===== config.mk =====
export PLATFORM = ihp-sg13g2
export DESIGN_NAME = bellman_sched
export DESIGN_NICKNAME = d
export VERILOG_FILES = /design/src/rtl/bellman_pkg.sv /design/src/rtl/bellman_sched_fifo.sv /design/src/rtl/bellman_sched.sv
export SDC_FILE = /design/constraint.sdc
export NUM_CORES = 1
export LEC_CHECK = 0
export BUFFER_PORTS_ARGS = -buffer_cell sg13g2_buf_2
export CELL_PAD_IN_SITES_DETAIL_PLACEMENT = 1
export CELL_PAD_IN_SITES_GLOBAL_PLACEMENT = 1
export CORE_UTILIZATION = 57
export DETAILED_ROUTE_END_ITERATION = 8
export GPL_ROUTABILITY_DRIVEN = 0
export PLACE_DENSITY_LB_ADDON = 0.08
export SLEW_MARGIN = 20
export SYNTH_ARGS = -nofsm -noshare
export SYNTH_HDL_FRONTEND = slang
export SYNTH_SLANG_ARGS = --single-unit
export TNS_END_PERCENT = 1

===== constraint.sdc =====
create_clock -name clk -period 2 [get_ports clk]
set_input_delay 0.1 -clock clk [delete_from_list [all_inputs] [get_ports clk]]
set_output_delay 0.1 -clock clk [all_outputs]
set_load 0.02 [all_outputs]

===== src/rtl/bellman_pkg.sv =====
// bellman_pkg: shared types and constants for the Bellman-Ford scheduler slice
package bellman_pkg;

    localparam int EDGE_IDX_W    = 5;
    localparam int EDGE_WEIGHT_W = 32;

    // Matches the engine's "unreachable" initial distance.
    localparam logic [EDGE_WEIGHT_W-1:0] INF_WEIGHT = 32'h777f_ffff;

    typedef enum logic [1:0] {
        S_IDLE,
        S_DRAIN,
        S_KICK,
        S_RUN
    } sched_state_t;

    typedef struct packed {
        logic [EDGE_IDX_W-1:0]           row;
        logic [EDGE_IDX_W-1:0]           col;
        logic signed [EDGE_WEIGHT_W-1:0] weight;
    } edge_upd_t;

endpackage


===== src/rtl/bellman_sched_fifo.sv =====
// upd_fifo: single-clock FIFO holding edge-weight updates until the engine is idle
module upd_fifo
    import bellman_pkg::*;
#(
    parameter int DEPTH = 16
) (
    input  logic      clk,
    input  logic      reset_n,
    input  logic      push,
    input  edge_upd_t din,
    input  logic      pop,
    output edge_upd_t dout,
    output logic      full,
    output logic      empty,
    output logic      last
);

    localparam int AW = $clog2(DEPTH);
    localparam int CW = AW + 1;

    logic [AW-1:0] wp_q, rp_q;
    logic [CW-1:0] cnt_q;
    edge_upd_t     mem_q [DEPTH];
    logic          do_push, do_pop;

    assign do_push = push && !full;
    assign do_pop  = pop && !empty;
    assign full    = cnt_q == CW'(DEPTH);
    assign empty   = cnt_q == '0;
    assign last    = cnt_q == CW'(1);
    assign dout    = mem_q[rp_q];

    // Pointer and occupancy tracking; simultaneous push and pop both take effect.
    always_ff @(posedge clk) begin
        if (!reset_n) begin
            wp_q  <= '0;
            rp_q  <= '0;
            cnt_q <= '0;
        end else begin
            wp_q  <= wp_q + AW'(do_push);
            rp_q  <= rp_q + AW'(do_pop);
            cnt_q <= cnt_q + CW'(do_push) - CW'(do_pop);
        end
    end

    // Storage needs no reset: occupancy alone decides what is valid.
    always_ff @(posedge clk) begin
        if (do_push) mem_q[wp_q] <= din;
    end

endmodule


===== src/rtl/bellman_sched.sv =====
// bellman_sched: sequences the Bellman-Ford engine, buffers feed updates, arbitrates vertex-matrix port A
module bellman_sched
    import bellman_pkg::*;
#(
    parameter int IDX_W      = EDGE_IDX_W,
    parameter int WEIGHT_W   = EDGE_WEIGHT_W,
    parameter int VERT_W     = 38,
    parameter int FIFO_DEPTH = 16,
    parameter int TIMEOUT    = 65535
) (
    input  logic                clk,
    input  logic                reset_n,
    input  logic                start,
    input  logic [IDX_W-1:0]    src,
    output logic                busy,
    output logic                done,
    output logic                timeout_err,
    input  logic                upd_valid,
    output logic                upd_ready,
    input  logic [IDX_W-1:0]    upd_row,
    input  logic [IDX_W-1:0]    upd_col,
    input  logic [WEIGHT_W-1:0] upd_weight,
    output logic                adjmat_we,
    output logic [IDX_W-1:0]    adjmat_wr_row,
    output logic [IDX_W-1:0]    adjmat_wr_col,
    output logic [WEIGHT_W-1:0] adjmat_wr_data,
    output logic                bellman_reset,
    output logic [IDX_W-1:0]    bellman_src,
    input  logic                bellman_done,
    output logic                vm_sel,
    output logic [IDX_W-1:0]    vm_addr,
    input  logic [VERT_W-1:0]   vm_q,
    input  logic                rd_req,
    input  logic [IDX_W-1:0]    rd_addr,
    output logic                rd_valid,
    output logic [VERT_W-1:0]   rd_data
);

    sched_state_t     state_q, state_d;
    logic [15:0]      cnt_q, cnt_d;
    logic [IDX_W-1:0] src_q, src_d;
    logic             tmo_q, tmo_d;
    logic             done_q, done_d;
    logic             rdv_q, rdv_d;
    logic             pop, sel;
    logic             full, empty, last, push;
    edge_upd_t        head;

    assign upd_ready = reset_n && !full;
    assign push      = upd_valid && upd_ready;

    upd_fifo #(.DEPTH(FIFO_DEPTH)) u_fifo (
        .clk    (clk),
        .reset_n(reset_n),
        .push   (push),
        .din    ('{row: upd_row, col: upd_col, weight: upd_weight}),
        .pop    (adjmat_we),
        .dout   (head),
        .full   (full),
        .empty  (empty),
        .last   (last)
    );

    // Next-state, engine control and port A arbitration.
    always_comb begin
        state_d = state_q;
        cnt_d   = cnt_q;
        src_d   = src_q;
        tmo_d   = tmo_q;
        done_d  = 1'b0;
        rdv_d   = 1'b0;
        pop     = 1'b0;
        sel     = 1'b0;
        case (state_q)
            S_IDLE: begin
                if (start) begin
                    src_d   = src;
                    tmo_d   = 1'b0;
                    state_d = empty ? S_KICK : S_DRAIN;
                end else begin
                    pop   = !empty;
                    sel   = rd_req;
                    rdv_d = rd_req;
                end
            end
            S_DRAIN: begin
                pop     = !empty;
                state_d = (empty || (last && !push)) ? S_KICK : S_DRAIN;
            end
            S_KICK: begin
                cnt_d   = '0;
                state_d = S_RUN;
            end
            S_RUN: begin
                if (bellman_done) begin
                    done_d  = 1'b1;
                    state_d = S_IDLE;
                end else if (cnt_q == 16'(TIMEOUT - 1)) begin
                    tmo_d   = 1'b1;
                    state_d = S_IDLE;
                end else begin
                    cnt_d = cnt_q + 16'd1;
                end
            end
            default: state_d = S_IDLE;
        endcase
    end

    // State and control registers; reset abandons any solve without a done pulse.
    always_ff @(posedge clk) begin
        if (!reset_n) begin
            state_q <= S_IDLE;
            cnt_q   <= '0;
            src_q   <= '0;
            tmo_q   <= 1'b0;
            done_q  <= 1'b0;
            rdv_q   <= 1'b0;
        end else begin
            state_q <= state_d;
            cnt_q   <= cnt_d;
            src_q   <= src_d;
            tmo_q   <= tmo_d;
            done_q  <= done_d;
            rdv_q   <= rdv_d;
        end
    end

    assign busy           = reset_n && state_q != S_IDLE;
    assign done           = done_q;
    assign timeout_err    = tmo_q;
    assign bellman_reset  = !reset_n || state_q != S_RUN;
    assign bellman_src    = src_q;
    assign adjmat_we      = reset_n && pop;
    assign adjmat_wr_row  = head.row;
    assign adjmat_wr_col  = head.col;
    assign adjmat_wr_data = head.weight;
    assign vm_sel         = reset_n && sel;
    assign vm_addr        = vm_sel ? rd_addr : '0;
    assign rd_valid       = rdv_q;
    assign rd_data        = rdv_q ? vm_q : '0;

endmodule


==> key figures <==
Power and ir drop
  – Pwr Density: just over 500 nW/um^2
  – Final Total Pwr: roughly 38000 uW
  – Maximum vdd drop: around 9.0 mV
  – Static Leak: about 2.3 uW

Logic synthesis
  – Synth Instances: approximately 2100
  – Most frequent cell after synthesis: dfrbpq_1
  – Yosys top cell by area: dfrbpq_1
  – Mapped Avg Cell Area: roughly 29 sq um
  – Largest cells by area after synthesis: dfrbpq_1, mux2_1, mux4_1
  – Yosys warning count: 1
  – Register area share after synthesis: 0.573
  – Post-synthesis cell area: a little over 60000 sq um
  – Fraction of the mapped netlist area in simple logic gates: 0.0282
  – Top_reg_cell synth: dfrbpq_1
  – FF+latch count, synth: roughly 710
  – Post-synth top cells: dfrbpq_1, mux2_1, mux4_1
  – Xor/xnor share of the synthesized area: 0.00406
  – Mux share of post-synthesis cell area: 0.334
  – Main combinational cell family by area after synthesis: multiplexers
  – Top cell type's share of synthesized area: 0.573
  – Distinct cells, synth: 34
  – Post-synthesis compound-gate area fraction: 0.00490

Finish
  – Layout area overhead: 20.4%
  – Fill cells: roughly 5400
  – Final instance area: roughly 73000 sq um
  – Antenna cells: 0
  – Layout cell share with drive strength beyond 1: 0.131
  – # nets final: 3310

Worst setup path
  – Top cell family by delay on the critical path: multiplexers
  – Crit path cell chain: buf_8, buf_1, mux4_1, mux4_1, buf_2
  – Slowest CP cell: mux4_1
  – Crit start category: flop
  – Buf/Inv on CP: 3
  – Reg2Reg Setup Slack: ~0.20 ns
  – Worst path arrival time: about 1.7 ns
  – Most used cell, CP: mux4_1
  – Worst Setup Path Type: flop to primary output
  – Slowest stage delay, CP: around 0.33 ns
  – Crit end category: primary output
  – Max FO, Critical Path: 8
  – Crit path required time: 1.90 ns

Clocking
  – CTS tree: done
  – Post-CTS setup buffers: 0
  – Num CTS Buffers: between 100 and 150
  – Clock Tree Root: buf_16
  – CTS sink cnt: slightly above 700
  – Clock Path Buffers: 3
  – Clk slew on worst S/H paths: approximately 0.03 ns
  – Clock Latency Late Sink: 0.35 ns
  – CTS H-tree depth: 4

Global route
  – GRT Total Usage: 0.118
  – Initial antenna violation count: 0
  – First-pass GRT wire length: between 150000 and 200000 um
  – Total grt overflow: 0
  – Vias in the first global route: ~22000
  – Largest net degree at the start of global routing: 17

Floorplanning
  – Initial Utilization: 0.573
  – Die H: 361 um
  – Top Ports: between 150 and 200
  – TAP cells: 0
  – Die area: 131000 sq um
  – Die Wd: 361 um
  – FP Rows: 86
  – Placeable Area: 106000 sq um

Routing
  – Metal4 wire length: 1300 um
  – Vias per cell: a little over 6
  – DRT iter0 DRCs: between 700 and 800
  – WL Metal3: between 50000 and 60000 um
  – Vias: 19462
  – DRT Metal2 WL: between 60000 and 70000 um
  – DR WL/cell: 37.0 um
  – Final antenna-violating net count: 0
  – Drt drc: 0
  – First-pass detailed-route iteration total: 4
  – Total Routed Length: around 120000 um

STA
  – Max-fanout violation count: 1
  – Final hold violation count: 0
  – Post-route clock period utilization: 0.904
  – Max Clock Skew: approximately 0.010 ns
  – Slew Limit Fails: 0
  – Fin Hold WS: about 0.12 ns
  – Setup TNS Final: 0 ns
  – Slew headroom: 0.809
  – RSZ-0062 raised after global routing: false
  – Worst-margin pin slew: 0.480 ns
  – Setup-failing EPs final: 0
  – FMAX: 553 MHz
  – Minimum clock period: 1.81 ns

Status
  – Outcome: finished, violations left
  – Failing checks: max-fanout violations

Place
  – Buffers on Ports: 193
  – Post-DP HPWL: roughly 88000 um
  – Post-DP Area: 67200 sq um

Worst hold path
  – Worst hold path type: primary input to flop

Job
  – Max-cap violations: 0
[routing by layer]
metal / up-vias / share of wire / global-route usage
Metal1: 10025 / - / -
Metal2: 9261 / 0.56 / 0.296
Metal3: 176 / 0.43 / 0.185
Metal4: 0 / 0.011 / 0.00107
Metal5: - / 0 / 0
[registers in the layout, indices dropped and copies added (netlist names)]
signal and cells:
timeout_err 1, state_q 2, done 1, bellman_src 5, u_fifo.cnt_q 5, u_fifo.rp_q 4
u_fifo.mem_q 672, u_fifo.wp_q 4, cnt_q 16, rd_valid 1
[cells in the final DEF, fill, tap and decap left out, types with 3 or more instances in the layout]
cell | Yosys | layout
a21o_1 | 3 | 3
a21oi_1 | 13 | 13
and2_1 | 54 | 54
buf_1 | 140 | 204
buf_16 | 4 | 113
buf_2 | 27 | 258
buf_4 | 15 | 18
buf_8 | 68 | 21
dfrbpq_1 | 711 | 709
dlygate4sd3_1 | 0 | 47
inv_1 | 12 | 13
mux2_1 | 679 | 679
mux4_1 | 210 | 210
nand2_1 | 30 | 30
nand2_2 | 3 | 3
nand2b_1 | 4 | 4
nand3_1 | 22 | 22
nand4_1 | 20 | 20
nor2_1 | 34 | 34
nor4_2 | 4 | 4
o21ai_1 | 10 | 10
or2_1 | 3 | 3
tiehi | 1 | 711
xnor2_1 | 8 | 8
xor2_1 | 9 | 9
[timing repair]
action	CTS	global route
hold endpoints to repair	107	0
gates resized for setup	7	0
endpoints found under the setup margin	20	0
hold buffers	47	0
[through the flow]
stage	util	instances	setup WS, ns
floorplan	-	2812	0.757
global placement	0.634	3059	0.323
detailed placement	0.634	3059	0.245
CTS	0.690	3220	0.105
global route	0.690	3220	0.0208
finish	0.690	3220	0.192
[worst reg2reg max path, stage by stage, from the launching register on]
cell and delay [ns]:
dfrbpq_1 0.24, nor4_2 0.30, nand2_2 0.19, nand4_1 0.09
buf_1 0.32, buf_1 0.31, mux2_1 0.22
[logic make-up after synthesis]
| kind of cell | after synthesis |
|---|---|
| AO/OA/AOI/OAI | 30 |
| XOR/XNOR | 17 |
| buffers and inverters | 267 |
| flip-flops | 711 |
| multiplexers | 889 |
| other | 1 |
| AND/OR/NAND/NOR | 187 |
[area by class of cell]
cell class                 count  area, sq um  share of cell area
inverter                      13         72.6            0.000993
clock buffer                 113         5130              0.0701
sequential                   711        34800               0.476
multi-input combinational   1123        22600               0.309
timing repair buffer         548         5350              0.0731
clock inverter                 1         5.44           0.0000744
tie                          711         5160              0.0706
[final timing paths]
path,from,cells after the start,endpoint
worst max register to register,u_fifo.cnt_q[1],6,u_fifo.mem_q[11][18]
worst max-delay path,u_fifo.rp_q[0],5,adjmat_wr_data[1]
worst min-delay path,upd_row[3],3,u_fifo.mem_q[11][40]
worst min register to register,bellman_src[1],2,bellman_src[1]
[power by group]
group	switching (uW)	internal [uW]	total, uW
Clock	4210	8200	12400
Sequential	512	21000	21500
Combinational	1670	2140	3810
Power figures use the tool's default switching activity.
